$ cat config.mk
export PLATFORM = asap7
export DESIGN_NAME = seven_segment_reader
export DESIGN_NICKNAME = d
export VERILOG_FILES = /design/src/rtl/seven_segment_reader_pkg.sv /design/src/rtl/seven_segment_reader_decode.sv /design/src/rtl/seven_segment_reader.sv
export SDC_FILE = /design/constraint.sdc
export NUM_CORES = 1
export LEC_CHECK = 0
export ABC_AREA = 1
export BUFFER_PORTS_ARGS = -buffer_cell BUFx2_ASAP7_75t_R
export CAP_MARGIN = 20
export CORE_UTILIZATION = 56
export CORNER = TC
export DETAILED_ROUTE_END_ITERATION = 10
export GPL_ROUTABILITY_DRIVEN = 1
export PLACE_DENSITY = 0.87
export SLEW_MARGIN = 20
export SYNTH_ARGS = -nofsm -noshare
export SYNTH_HDL_FRONTEND = slang
export SYNTH_SLANG_ARGS = --single-unit
$ cat constraint.sdc
# times in ps, capacitances in fF
create_clock -name i_Clk -period 520 [get_ports i_Clk]
set_input_delay 52 -clock i_Clk [delete_from_list [all_inputs] [get_ports i_Clk]]
set_output_delay 52 -clock i_Clk [all_outputs]
set_load 2 [all_outputs]
$ cat src/rtl/seven_segment_reader_pkg.sv
// rtl/seven_segment_reader_pkg.sv - shared segment encodings, FSM states and counter width
package seg_pkg;

    localparam int SEG_A = 6;
    localparam int SEG_B = 5;
    localparam int SEG_C = 4;
    localparam int SEG_D = 3;
    localparam int SEG_E = 2;
    localparam int SEG_F = 1;
    localparam int SEG_G = 0;

    // Bit order A..G, MSB first; the encoder side drives exactly these.
    localparam logic [6:0] DIGIT_0 = 7'b1111110;
    localparam logic [6:0] DIGIT_1 = 7'b0110000;
    localparam logic [6:0] DIGIT_2 = 7'b1101101;
    localparam logic [6:0] DIGIT_3 = 7'b1111001;
    localparam logic [6:0] DIGIT_4 = 7'b0110011;
    localparam logic [6:0] DIGIT_5 = 7'b1011011;
    localparam logic [6:0] DIGIT_6 = 7'b1011111;
    localparam logic [6:0] DIGIT_7 = 7'b1110000;
    localparam logic [6:0] DIGIT_8 = 7'b1111111;
    localparam logic [6:0] DIGIT_9 = 7'b1111011;

    localparam int CNT_W = 20;

    typedef enum logic [1:0] {
        S_WAIT,
        S_SETTLE,
        S_STABLE
    } state_t;

endpackage

$ cat src/rtl/seven_segment_reader_decode.sv
// rtl/seven_segment_reader_decode.sv - combinational seven-segment pattern to decimal digit
module seven_segment_decode
    import seg_pkg::*;
(
    input  logic [6:0] seg,
    output logic [3:0] digit,
    output logic       ok
);

    always_comb begin
        digit = 4'd0;
        ok    = 1'b1;
        case (seg)
            DIGIT_0: digit = 4'd0;
            DIGIT_1: digit = 4'd1;
            DIGIT_2: digit = 4'd2;
            DIGIT_3: digit = 4'd3;
            DIGIT_4: digit = 4'd4;
            DIGIT_5: digit = 4'd5;
            DIGIT_6: digit = 4'd6;
            DIGIT_7: digit = 4'd7;
            DIGIT_8: digit = 4'd8;
            DIGIT_9: digit = 4'd9;
            default: ok = 1'b0;
        endcase
    end

endmodule

$ cat src/rtl/seven_segment_reader.sv
// rtl/seven_segment_reader.sv - debounced two-digit seven-segment value recovery with step classification
module seven_segment_reader
    import seg_pkg::*;
#(
    parameter int STABLE_CYCLES  = 250000,
    parameter bit SEG_ACTIVE_LOW = 1'b0
) (
    input  logic       i_Clk,
    input  logic       i_Reset,
    input  logic [6:0] i_Seg1,
    input  logic [6:0] i_Seg2,
    output logic [3:0] o_Tens,
    output logic [3:0] o_Ones,
    output logic [6:0] o_Value,
    output logic       o_Valid,
    output logic       o_Step_Up,
    output logic       o_Step_Down,
    output logic       o_Jump,
    output logic       o_Invalid
);

    localparam logic [CNT_W-1:0] CNT_MAX = CNT_W'(STABLE_CYCLES - 1);

    logic [13:0]      seg_in;
    logic [13:0]      r_raw;
    logic [13:0]      r_raw_d;
    logic [13:0]      r_commit;
    logic             r_have_commit;
    logic             r_have_prev;
    logic [CNT_W-1:0] r_cnt;
    logic [CNT_W-1:0] cnt_next;
    state_t           r_state;

    logic [3:0] tens_dec;
    logic [3:0] ones_dec;
    logic       tens_ok;
    logic       ones_ok;
    logic [6:0] new_value;
    logic [6:0] prev_plus;
    logic [6:0] prev_minus;

    assign seg_in = SEG_ACTIVE_LOW ? ~{i_Seg1, i_Seg2} : {i_Seg1, i_Seg2};

    seven_segment_decode u_dec_tens (
        .seg   (r_raw[13:7]),
        .digit (tens_dec),
        .ok    (tens_ok)
    );

    seven_segment_decode u_dec_ones (
        .seg   (r_raw[6:0]),
        .digit (ones_dec),
        .ok    (ones_ok)
    );

    assign new_value  = 7'({tens_dec, 3'b000}) + 7'({tens_dec, 1'b0}) + 7'(ones_dec);
    assign prev_plus  = (o_Value == 7'd99) ? 7'd0  : o_Value + 7'd1;
    assign prev_minus = (o_Value == 7'd0)  ? 7'd99 : o_Value - 7'd1;

    always_comb begin
        cnt_next = r_cnt;
        if (r_raw != r_raw_d)
            cnt_next = '0;
        else if (r_cnt != CNT_MAX)
            cnt_next = r_cnt + 1'b1;
    end

    always_ff @(posedge i_Clk) begin
        if (i_Reset) begin
            r_raw         <= '0;
            r_raw_d       <= '0;
            r_commit      <= '0;
            r_have_commit <= 1'b0;
            r_have_prev   <= 1'b0;
            r_cnt         <= '0;
            r_state       <= S_WAIT;
            o_Tens        <= '0;
            o_Ones        <= '0;
            o_Value       <= '0;
            o_Valid       <= 1'b0;
            o_Step_Up     <= 1'b0;
            o_Step_Down   <= 1'b0;
            o_Jump        <= 1'b0;
            o_Invalid     <= 1'b0;
        end else begin
            r_raw       <= seg_in;
            r_raw_d     <= r_raw;
            r_cnt       <= cnt_next;
            o_Valid     <= 1'b0;
            o_Step_Up   <= 1'b0;
            o_Step_Down <= 1'b0;
            o_Jump      <= 1'b0;
            case (r_state)
                S_WAIT: r_state <= S_SETTLE;
                S_SETTLE: begin
                    if (cnt_next == CNT_MAX) begin
                        r_state       <= S_STABLE;
                        r_commit      <= r_raw;
                        r_have_commit <= 1'b1;
                        // A glitch that settles back onto the committed pattern is silent.
                        if (!(r_have_commit && r_raw == r_commit)) begin
                            if (tens_ok && ones_ok) begin
                                o_Tens      <= tens_dec;
                                o_Ones      <= ones_dec;
                                o_Value     <= new_value;
                                o_Valid     <= 1'b1;
                                o_Invalid   <= 1'b0;
                                r_have_prev <= 1'b1;
                                if (r_have_prev) begin
                                    o_Step_Up   <= (new_value == prev_plus);
                                    o_Step_Down <= (new_value == prev_minus);
                                    o_Jump      <= (new_value != prev_plus) &&
                                                   (new_value != prev_minus) &&
                                                   (new_value != o_Value);
                                end
                            end else begin
                                o_Invalid <= 1'b1;
                            end
                        end
                    end
                end
                S_STABLE: begin
                    if (r_raw != r_commit) begin
                        r_cnt   <= '0;
                        r_state <= S_SETTLE;
                    end
                end
                default: r_state <= S_WAIT;
            endcase
        end
    end

endmodule

* Word level (Yosys, flattened, before mapping) *
Index checks and enable logic that the tools add are counted.

cells by class
  $add $sub $neg = 5
  eq/ne operators = 35
  multiplexer cells = 15
  bitwise gates (word level) = 5
  reduce and logical (&&, ||, !) cells = 14

operators by type and width
  operator                 count
  $eq A7 B7 Y1 const B     17
  $mux W20                 4
  $pmux W4 S9              2
  $eq A7 B6 Y1 const B     4
  $ne A14 B14 Y1           2
  $ne A7 B7 Y1             3
  $add A20 B1 Y20 const B  1
  $eq A20 B18 Y1 const B   1
  $ne A20 B18 Y1 const B   1
  $reduce_or A10 Y1        2
  $eq A14 B14 Y1           1
  $eq A7 B7 Y1             2
  $mux W7                  2
  $add A7 B1 Y7 const B    1
  $add A7 B4 Y7            1
  $add A7 B5 Y7            1
  $logic_not A7 Y1         1
  $sub A7 B1 Y7 const B    1
  $pmux W2 S3              1
  $reduce_or A6 Y1         1
  $not A1 Y1               5
  $logic_and A1 B1 Y1      4
  $mux W1                  4
  $mux W2                  2
  8 further kinds          10

storage, ports and cells
  register bits after elaboration = 86
  output and inout port bits = 20
  bits of input ports = 16
  logic and storage cells = 89

* Depth between registers and ports, before layout *
Gate-level depths: netlist of the first run.

  depth after elaboration = 7
  mapped depth = 20
  depth with buffers taken out = 19

* Modules after synthesis *
From an unflattened synthesis of the first run, not the netlist that was laid out.

unflattened totals
  cells, all modules = 728
  area, all modules = 93.283 um^2

modules (own cells, without submodules)
  module                area each (um^2)  cells an instance  instances  seq. area each (um^2)
  seven_segment_reader  83.339            634                1          24.786
  seven_segment_decode  4.972             47                 2          0.000

* Least setup slack after synthesis of the first run *
No wires, ideal clock.

  path kind = reg-to-reg
  start = reg r_raw[12]
  end = reg o_Jump
  path slack = -14.6 ps
  clock period less this slack = 534.6 ps
  arrival = 514.3 ps
  cell stages (with the launch flop) = 20
  library setup time = 20.3 ps
  data required time = 499.7 ps
  buffers on the path = 1
  path through = DFFHQNx1 -> BUFx6f -> NOR3x2 -> NAND2x2 -> INVx3 -> NOR2x1 -> NAND2x1 -> NAND2x1 -> AOI21x1 -> INVx1 -> FAx1 -> XNOR2x2 -> XNOR2x2 -> OAI21x1 -> AOI21x1 -> NAND3x1 -> NOR2x1 -> NAND3x1 -> NAND2x1 -> NOR2x2

between the ends
  word-level cells in the longest chain between the ends = 7
  elaborated cells between the ends (all ways) = 29
  those cells by class = add/sub: 2; eq/ne: 16; mux: 3; bitwise: 2; reduce/logical: 6

ends and longest elaborated chain
  what                                                 RTL line                                                  RTL
  from (decl)                                          seven_segment_reader.sv:25                                logic [13:0] r_raw;
  from (signal assigned)                               seven_segment_reader.sv:86                                r_raw <= seg_in;
  $eq A7 B7 Y1 / $eq A7 B6 Y1 (equally long branches)  seven_segment_reader_decode.sv:13                         case (seg)
  $pmux W4 S9 *                                        seven_segment_reader_decode.sv:13
  $add A7 B5 Y7 *                                      seven_segment_reader.sv:56                                assign new_value = 7'({tens_dec, 3'b000}) + 7'({tens_dec, 1'b0}) + 7'(ones_dec);
  $add A7 B4 Y7 *                                      seven_segment_reader.sv:56
  named net new_value[3]                               seven_segment_reader.sv:38                                logic [6:0] new_value;
  $ne A7 B7 Y1, on equally long branches               seven_segment_reader.sv:112, seven_segment_reader.sv:113
  $logic_and A1 B1 Y1                                  seven_segment_reader.sv:112                               o_Jump <= (new_value != prev_plus) &&
  $logic_and A1 B1 Y1 *                                seven_segment_reader.sv:113                               (new_value != prev_minus) &&
  to (signal assigned)                                 seven_segment_reader.sv:112
  to (decl)                                            seven_segment_reader.sv:18                                output logic o_Jump,

Mark *: on every way through the listed nets, which the timed path passes. The rest lies on a longest branch.
A chain may end at the register's enable or synchronous reset.

* Worst setup path in the final report of the first run *
  start = reg r_raw[10]
  end = reg o_Jump

Same word-level chain as after synthesis.

==> run metrics, run 1 <==
Die Y=14.69 um; DRC violations left=0; post-DP HPWL=1.180 mm; final layout net count=813; worst skew pair latency=67 ps; crit path setup slack, layout=13.78 ps; I/O Buffers=35; Hold Path Class=in2reg; clk_skew=5.160 ps; M4 WL=91 um; share of post-route cells with drive strength above 1=0.3246; run status=complete, no violations; mapped cell area=90.18 um^2; post-place setup slack=-3.505 ps; Yosys Warn Count=1; Slowest cell on crit path=DFFHQNx2; number of failing hold endpoints at the final stage=0; power density of the placed cells=4037 nW/um^2; WL/cell=1.643 um; worst vdd ir=1801 uV; Vias=5760; Top delay family on crit path=simple AND/OR/NAND/NOR gates; cts bufs inserted=9; critical-path maximum fanout=7; most frequent CP cell=NOR2x1; Finished Layout Cells=893; total wire length=1.467 mm; Async SR Flop Fraction=0; hold path cells=2; DR WL M3=777 um; worst path arrival time=560 ps; Tightest Pin Transition=114.6 ps; post-synthesis register bit count=85; die width=14.69 um; Core Area=156.9 um^2; Final Util=0.6333; area grow syn2layout=10.22%; Iter 0 DRT Violations=86; flop2flop setup slack=14 ps; Reg clk slew, reported paths=27 ps; GP Congestion=0.5689; Netlist cell types=37; register area share after synthesis=0.2749; CP Launch Type=flip-flop; WS Path Type=reg2reg; hold_ws=5.437 ps; vias in the first global route=5518; Placed Cells incl. Taps=853; Worst R2R Path Depth=17; Final ANT Viol Nets=0; grt ovf=0; Core Rows=46; Clock Tree Root=BUFx4; I/O pins=36; Mapped Cells=730; maxcap violations=0; r2r startpoint=r_raw[10]$_SDFF_PP0_; total power=401.3 uW; Critical Path, Cell by Cell=NOR2x1 > NAND2x2 > NOR2x2 > NOR2x1 > NAND2x1 > XOR2x2 > INVx1 > FAx1 > XNOR2x2 > XNOR2x2 > OAI21x1 > AOI21x1 > NAND3x1 > NOR2x1 > NAND3x1 > NAND2x1 > NOR2x2; drt first pass iters=3; leak pwr=0.09163 uW; Rel. slew slack=0.6419; Initial Util=0.5746; Setup-failing EPs final=0; first-pass GRT wire length=2.443 mm; Final min period=506.2 ps; top_reg_cell synth=DFFHQNx1; Slew Limit Fails=0; CTS sink cnt=85; Final Cycle Share=0.9735; Max stage delay on crit path=85 ps; unrepaired setup endpoints after global routing=yes; ant diodes=0; Crit. End Element=flip-flop; Critical path buffers and inverters=1; Max Clock Freq=1975 MHz; Bufs on Longest Clock Path=2; Synthesized Nets=747; H-Tree Depth=3; DIE AREA=215.8 um^2; Required @ worst endpoint=574 ps; M2 WL=571 um; CTS tree=built; Mapped Avg Cell Area=0.1235 um^2; largest net degree at the start of global routing=31; via/cell ratio=6.450; gr usage total=0.08686; Hold Startpoint=i_Seg1[0]; worst r2r dst=o_Jump$_SDFF_PP0_; hold worst-path end=r_raw[7]$_SDFF_PP0_
## area by class of cell
class                      instances  area, um^2
clock inverter                     3      0.5395
multi-input combinational        524       58.26
fill                             719       57.55
sequential                        85       24.90
tap                               92       2.683
timing repair buffer              83       6.619
clock buffer                      13       2.070
inverter                          93       4.316
## metal layers
layer | part of all wire | global-route usage
M2 | 0.39 | 0.1898
M3 | 0.53 | 0.1856
M4 | 0.062 | 0.02475
M5 | 0.018 | 0.01920
M6 | 0 | 0
M7 | 0 | 0
## per-stage QoR
stage	cell area, um^2	setup TNS (ps)
2_1_floorplan	90.47	-7.542
4_1_cts	97.48	0
3_3_place_gp	94.70	0
6_report	99.39	0
3_5_place_dp	94.70	-3.505
5_1_grt	99.39	-10.24
## worst max-delay path by stage
stage,start,end,cells after the start
finish,r_raw[10]$_SDFF_PP0_,o_Jump$_SDFF_PP0_,17
global route,r_raw[10]$_SDFF_PP0_,o_Jump$_SDFF_PP0_,19
CTS,r_raw[7]$_SDFF_PP0_,o_Jump$_SDFF_PP0_,17
detailed placement,r_raw[10]$_SDFF_PP0_,o_Jump$_SDFF_PP0_,19
global placement,r_raw[10]$_SDFF_PP0_,o_Jump$_SDFF_PP0_,19
floorplan,r_raw[9]$_SDFF_PP0_,o_Jump$_SDFF_PP0_,20
## cells by family (layout without fill, tap and decap cells)
kind of cell | after synthesis | count (layout) | share of synthesized area
and+or+nand+nor | 362 | 362 | 0.4079
buffers and inverters | 121 | 192 | 0.08230
AOI/OAI and AO/OA | 104 | 104 | 0.1297
DFF | 85 | 85 | 0.2749
xor gates and xnor gates | 57 | 57 | 0.1030
adders and majority gates | 1 | 1 | 0.002264
## state kept, by name, summed over array words and instances, names as in the netlist
name	cells
r_cnt	20
r_commit	14
r_raw	14
r_raw_d	14
o_Value	6
o_Ones	4
o_Tens	4
r_state	2
o_Invalid	1
o_Jump	1
o_Step_Down	1
o_Step_Up	1
o_Valid	1
r_have_commit	1
r_have_prev	1
## cells in the mapped netlist, types with 15 or more instances
master    count  area share
AND3x1       22       0.021
OAI21x1      36       0.047
DFFHQNx1     85        0.27
AOI21x1      32       0.041
XOR2x2       22       0.039
XNOR2x2      25       0.044
NAND2x1      90       0.087
AO21x1       17       0.016
NAND3x1      19       0.034
AND2x2       40       0.039
INVx1        81       0.039
NOR2x2       15       0.024
NOR2x1      125        0.12
## report_power, final
group / switching (uW) / total [uW] / internal [uW]
Sequential: 4.67 / 199 / 195
Combinational: 24.4 / 45.9 / 21.4
Clock: 72.9 / 156 / 83.2
## timing repair
action                                  in CTS  in global routing
setup buffers                                0                 11
hold buffers                                 2                 11
endpoints found under the setup margin       1                  3
pin swaps                                    0                 10
endpoints found under the hold margin        2                 11
gates resized for setup                      2                 10
## cells in the final DEF (no fill, tap or decap), drive strengths merged, types with 2 or more instances in the layout
cell	netlist	layout
NAND2	104	104
AND2	40	40
OR5	2	2
OAI22	3	3
BUF	28	96
OR3	8	8
NAND3	21	21
XNOR2	30	30
INV	93	95
AND5	2	2
OA21	12	12
DFFHQN	85	85
OAI21	36	36
AND4	5	5
XOR2	27	27
AO21	17	17
AOI22	2	2
NOR2	140	140
AOI21	32	32
AND3	22	22
NOR3	16	16
Note: power is estimated with default switching activity, not from simulation.
==> run 2: changes to the inputs <==
CELL_PAD_IN_SITES_DETAIL_PLACEMENT = 0   (was unset)
CELL_PAD_IN_SITES_GLOBAL_PLACEMENT = 1   (was unset)
CORE_UTILIZATION = 40   (was 56)
PLACE_DENSITY = unset   (was 0.87)
PLACE_DENSITY_LB_ADDON = 0.15   (was unset)
==> run metrics, run 2 (synthesized netlist as in run 1, its figures left out) <==
share of post-route cells with drive strength above 1=0.3305; Max Clock Freq=2007 MHz; grt ovf=0; Tightest Pin Transition=160.5 ps; CTS tree=built; drt first pass iters=2; worst path arrival time=552 ps; Clock Tree Root=BUFx4; Vias=5571; I/O Buffers=35; Core Area=222.1 um^2; power density of the placed cells=4124 nW/um^2; Slew Limit Fails=0; ant diodes=0; DIE AREA=289.5 um^2; Bufs on Longest Clock Path=2; M2 WL=698 um; H-Tree Depth=3; clk_skew=5.117 ps; maxcap violations=0; Hold Path Class=in2reg; I/O pins=36; total wire length=1.601 mm; Required @ worst endpoint=574 ps; CTS sink cnt=85; Biggest register=r_cnt; largest net degree at the start of global routing=32; total power=416.2 uW; cts bufs inserted=9; number of failing hold endpoints at the final stage=0; worst skew pair latency=66 ps; Core Rows=55; commonest non-fill, non-tap cells in the layout=NOR2x1 (123), NAND2x1 (86), INVx1 (80); area grow syn2layout=11.93%; setup TNS=0 ps; M4 WL=61 um; GP Congestion=0.5628; final layout net count=823; Final Cycle Share=0.9584; Initial Util=0.4060; worst vdd ir=1378 uV; most common cell after layout, fill and taps aside=NOR2x1; run status=complete, no violations; leak pwr=0.09419 uW; die width=17.01 um; CP Launch Type=flip-flop; dpl cell area=96.48 um^2; final instance area=100.9 um^2; Rel. slew slack=0.4984; Die Y=17.01 um; via/cell ratio=6.049; post-place setup slack=-27.68 ps; Setup-failing EPs final=0; first-pass GRT wire length=2.611 mm; WS Path Type=reg2reg; critical-path maximum fanout=6; max reg flops=20; crit path setup slack, layout=21.64 ps; post-DP HPWL=1.295 mm; Reg clk slew, reported paths=29 ps; WL/cell=1.738 um; gr usage total=0.07048; Final min period=498.4 ps; Crit. End Element=flip-flop; vias in the first global route=5494; DRC violations left=0; Iter 0 DRT Violations=60; DR WL M3=808 um; Final ANT Viol Nets=0
## run 2: what timing repair did
item	in CTS	in global routing
pin swaps	1	7
cloned	0	0
gates resized for setup	2	6
endpoints found under the hold margin	10	3
setup endpoints to repair	2	2
hold buffers	10	3
setup buffers	2	6
## run 2: metrics by stage
stage,std cells,utilization,hold WS [ps]
after floorplan,730,-,54.29
after global placement,884,0.4343,55.74
after detailed placement,884,0.4343,56.16
after CTS,912,0.4505,0.5306
after global routing,921,0.4544,0.1109
final,921,0.4544,4.783
## run 2: cell type report
cell class                 count  area (um^2)
clock buffer                  13        2.347
fill                        1176        121.2
clock inverter                 3       0.3062
multi-input combinational    524        58.32
sequential                    85        24.87
inverter                      93        4.272
tap                          110        3.208
timing repair buffer          93        7.611
## run 2: per-layer routing
metal | GRT usage | part of all wire | vias to the layer above
M6 | 0 | 0 | 0
M5 | 0.01766 | 0.021 | 0
M7 | 0 | 0 | -
M2 | 0.1617 | 0.44 | 3021
M4 | 0.01402 | 0.038 | 28
M1 | - | - | 2405
M3 | 0.1476 | 0.50 | 117
## run 2: worst paths after layout
| path | depth (start not counted) | endpoint | slack, ps | start |
|---|---|---|---|---|
| setup / recovery | 20 | o_Jump$_SDFF_PP0_ | 22 | r_raw[9]$_SDFF_PP0_ |
| hold / removal | 2 | r_raw[13]$_SDFF_PP0_ | 5 | i_Seg1[6] |
| hold reg to reg | 1 | r_have_commit$_SDFFE_PP0P_ | 55 | r_have_commit$_SDFFE_PP0P_ |
| setup reg to reg | 20 | o_Jump$_SDFF_PP0_ | 22 | r_raw[9]$_SDFF_PP0_ |
## run 2: power by group
group | internal, uW | switching, uW | total (uW)
Sequential | 195 | 4.26 | 199
Clock | 95.5 | 75.2 | 171
Combinational | 21.8 | 24.8 | 46.7
## run 2: worst max-delay path, cell delays in order, from the launching register on
cell and delay (ps):
DFFHQNx2 84, NAND2x2 21, NOR2x2 20, NAND2x2 22
INVx3 15, NOR2x2 13, NAND2x2 15, NAND2x2 19
AOI21x1 18, INVx2 13, FAx1 43, BUFx3 25
XNOR2x2 38, XNOR2x2 29, OAI21x1 9, AOI21x1 13
NAND3x1 18, NOR2x1 15, NAND3x1 23, NAND2x1 16
NOR2x2 11
==> run 3: changes to the inputs <==
--- a/config.mk
+++ b/config.mk
@@ -7,3 +7,2 @@
 export LEC_CHECK = 0
-export ABC_AREA = 1
 export BUFFER_PORTS_ARGS = -buffer_cell BUFx2_ASAP7_75t_R
==> constraint.sdc (replaced) <==
# times in ps, capacitances in fF
create_clock -name i_Clk -period 520 [get_ports i_Clk]
set_input_delay 104 -clock i_Clk [delete_from_list [all_inputs] [get_ports i_Clk]]
set_output_delay 104 -clock i_Clk [all_outputs]
set_load 2 [all_outputs]
==> run metrics, run 3 <==
Core Rows=48; maxcap violations=0; mapped cell area=69.96 um^2; end point of the critical path=o_Jump$_SDFF_PP0_; Slowest cell on crit path=DFFHQNx1; Netlist cell types=30; Placed Cells incl. Taps=684; power density of the placed cells=4442 nW/um^2; ant diodes=0; total power=348.5 uW; Crit. End Element=flip-flop; Final ANT Viol Nets=0; Synthesized Nets=567; worst skew pair latency=67 ps; CTS tree=built; H-Tree Depth=3; area grow syn2layout=12.15%; Setup crit start=r_raw[11]$_SDFF_PP0_; final layout net count=618; largest net degree at the start of global routing=31; Max stage delay on crit path=71 ps; Core Area=170.8 um^2; setup TNS=0 ps; CP Launch Type=flip-flop; I/O Buffers=35; worst r2r dst=o_Jump$_SDFF_PP0_; Setup-failing EPs final=0; Final Cycle Share=0.9644; dpl cell area=76.18 um^2; # resized after CTS=0; via/cell ratio=6.749; Hold Path Class=in2reg; count leader, synth=DFFHQNx1; drt first pass iters=4; Yosys Warn Count=1; cts bufs inserted=9; Required @ worst endpoint=586 ps; Bufs on Longest Clock Path=2; r2r startpoint=r_raw[11]$_SDFF_PP0_; GP Congestion=0.5540; Reg clk slew, reported paths=29 ps; post-DP HPWL=1.032 mm; die width=15.22 um; flop2flop setup slack=19 ps; CTS sink cnt=85; critical-path maximum fanout=6; Finished Layout Cells=702; Iter 0 DRT Violations=128; DIE AREA=231.8 um^2; first-pass GRT wire length=2.139 mm; unrepaired setup endpoints after global routing=no; grt ovf=0; number of failing hold endpoints at the final stage=0; Max Clock Freq=1994 MHz; WS Path Type=reg2reg; top cell type's share of synthesized area=0.3543; final instance area=78.46 um^2; cell taking the most area after synthesis=DFFHQNx1; I/O pins=36; total wire length=1.356 mm; run status=complete, no violations; worst path arrival time=567 ps; register area share after synthesis=0.3543; vias in the first global route=4348; crit path setup slack, layout=18.52 ps; post-place setup slack=14.39 ps; Slew Limit Fails=0; most frequent CP cell=XNOR2x2; Post-synth top cells=DFFHQNx1 (85), INVx1 (60), NAND2x1 (44); most common cell after layout, fill and taps aside=DFFHQNx1; post-synthesis register bit count=85; share of post-route cells with drive strength above 1=0.3845; clk_skew=4.985 ps; leak pwr=0.07755 uW; top_reg_cell synth=DFFHQNx1; Biggest register=r_cnt; Initial Util=0.4097; Clock Tree Root=BUFx4; Die Y=15.22 um; DRC violations left=0; Mapped Cells=550; Async SR Flop Fraction=0; commonest non-fill, non-tap cells in the layout=DFFHQNx1 (85), INVx1 (60), NAND2x1 (44); Rel. slew slack=0.5871; WL/cell=1.932 um; Critical Path, Cell by Cell=BUFx6f > OR3x1 > OR5x1 > AND3x1 > XNOR2x2 > OR2x2 > FAx1 > XNOR2x2 > XNOR2x2 > XNOR2x2 > OA21x2 > AO21x1 > OR5x1 > AND5x1; max reg flops=20; Worst R2R Path Depth=14; gr usage total=0.07292; Final min period=501.5 ps; Tightest Pin Transition=132.1 ps; worst vdd ir=1638 uV; Mapped Avg Cell Area=0.1272 um^2; Synth area leaders=DFFHQNx1 (35%), XNOR2x2 (9.4%), NAND2x1 (5.5%); Vias=4738
[run 3: cell types whose count changed after synthesis, moves of 14 or more]
cell / previous run / this run
NAND3x1: 19 / 0
NOR2x1: 125 / 37
OAI21x1: 36 / 6
NAND2x1: 90 / 44
AOI21x1: 32 / 4
INVx1: 81 / 60
XNOR2x2: 25 / 41
BUFx2: 11 / 34
OA211x2: 0 / 28
AND3x1: 22 / 42
NAND2x2: 14 / 0
NOR2x2: 15 / 0
OR3x1: 8 / 22
[run 3: layout make-up]
type	count	area, um^2
Timing Repair Buffer	76	6.313
Inverter	60	2.624
Clock buffer	10	1.035
Multi-Input combinational cell	369	39.83
Fill cell	853	92.31
Tap cell	96	2.799
Clock inverter	6	1.064
Sequential cell	85	24.79
[run 3: worst max-delay path, delay by kind of cell, from the launching register on]
kind / cells / cell delay, ps
compound gates: 2 / 40
simple gates: 6 / 196
fa+ha+maj: 1 / 23
flops: 1 / 71
xor+xnor: 4 / 140
buf+inv: 1 / 29
[run 3: kinds of logic (layout without fill, tap and decap cells)]
group | count (synthesis) | after routing | synth area share
AND/OR/NAND/NOR | 231 | 231 | 0.3055
buffers and inverters | 96 | 152 | 0.07628
flip-flops | 85 | 85 | 0.3543
AO/OA/AOI/OAI | 75 | 75 | 0.1188
XOR/XNOR | 62 | 62 | 0.1421
adder cells (fa/ha/maj) | 1 | 1 | 0.002918
[run 3: per-layer routing]
metal	vias to the layer above	GRT usage	wire (um)
M7	-	0	0
M6	0	0	0
M5	0	0.02216	35
M4	34	0.01992	79
M3	189	0.1440	648
M2	2569	0.1688	593
M1	1946	-	-
[run 3: power by group]
part / total, uW / leakage [uW] / switching, uW / internal (uW)
clock network: 122 / 0.00203 / 78.8 / 42.8
registers: 198 / 0.0188 / 4.05 / 194
logic: 28.7 / 0.0567 / 12.2 / 16.4
[run 3: worst min path at each step]
stage,end,slack (ps),start,cells past startpoint
final,r_raw[8]$_SDFF_PP0_,52,i_Seg1[1],2
after global routing,r_raw[5]$_SDFF_PP0_,45,i_Seg2[5],2
after CTS,r_raw[5]$_SDFF_PP0_,49,i_Seg2[5],2
after detailed placement,r_have_prev$_SDFFE_PP0P_,54,r_have_prev$_SDFFE_PP0P_,1
after global placement,r_have_prev$_SDFFE_PP0P_,54,r_have_prev$_SDFFE_PP0P_,1
after floorplan,r_have_prev$_SDFFE_PP0P_,52,r_have_prev$_SDFFE_PP0P_,1
[run 3: repair_timing]
item                                    in CTS  in global routing
endpoints found under the hold margin        0                  0
endpoints found under the setup margin       0                  2
hold buffers                                 0                  0
setup buffers                                0                  2
[run 3: per-stage QoR]
| stage | hold WS, ps | utilization |
|---|---|---|
| global route | 45.13 | 0.4594 |
| finish | 51.70 | 0.4594 |
| detailed placement | 54.26 | 0.4461 |
| floorplan | 52.27 | - |
| CTS | 48.97 | 0.4584 |
| global placement | 53.63 | 0.4461 |
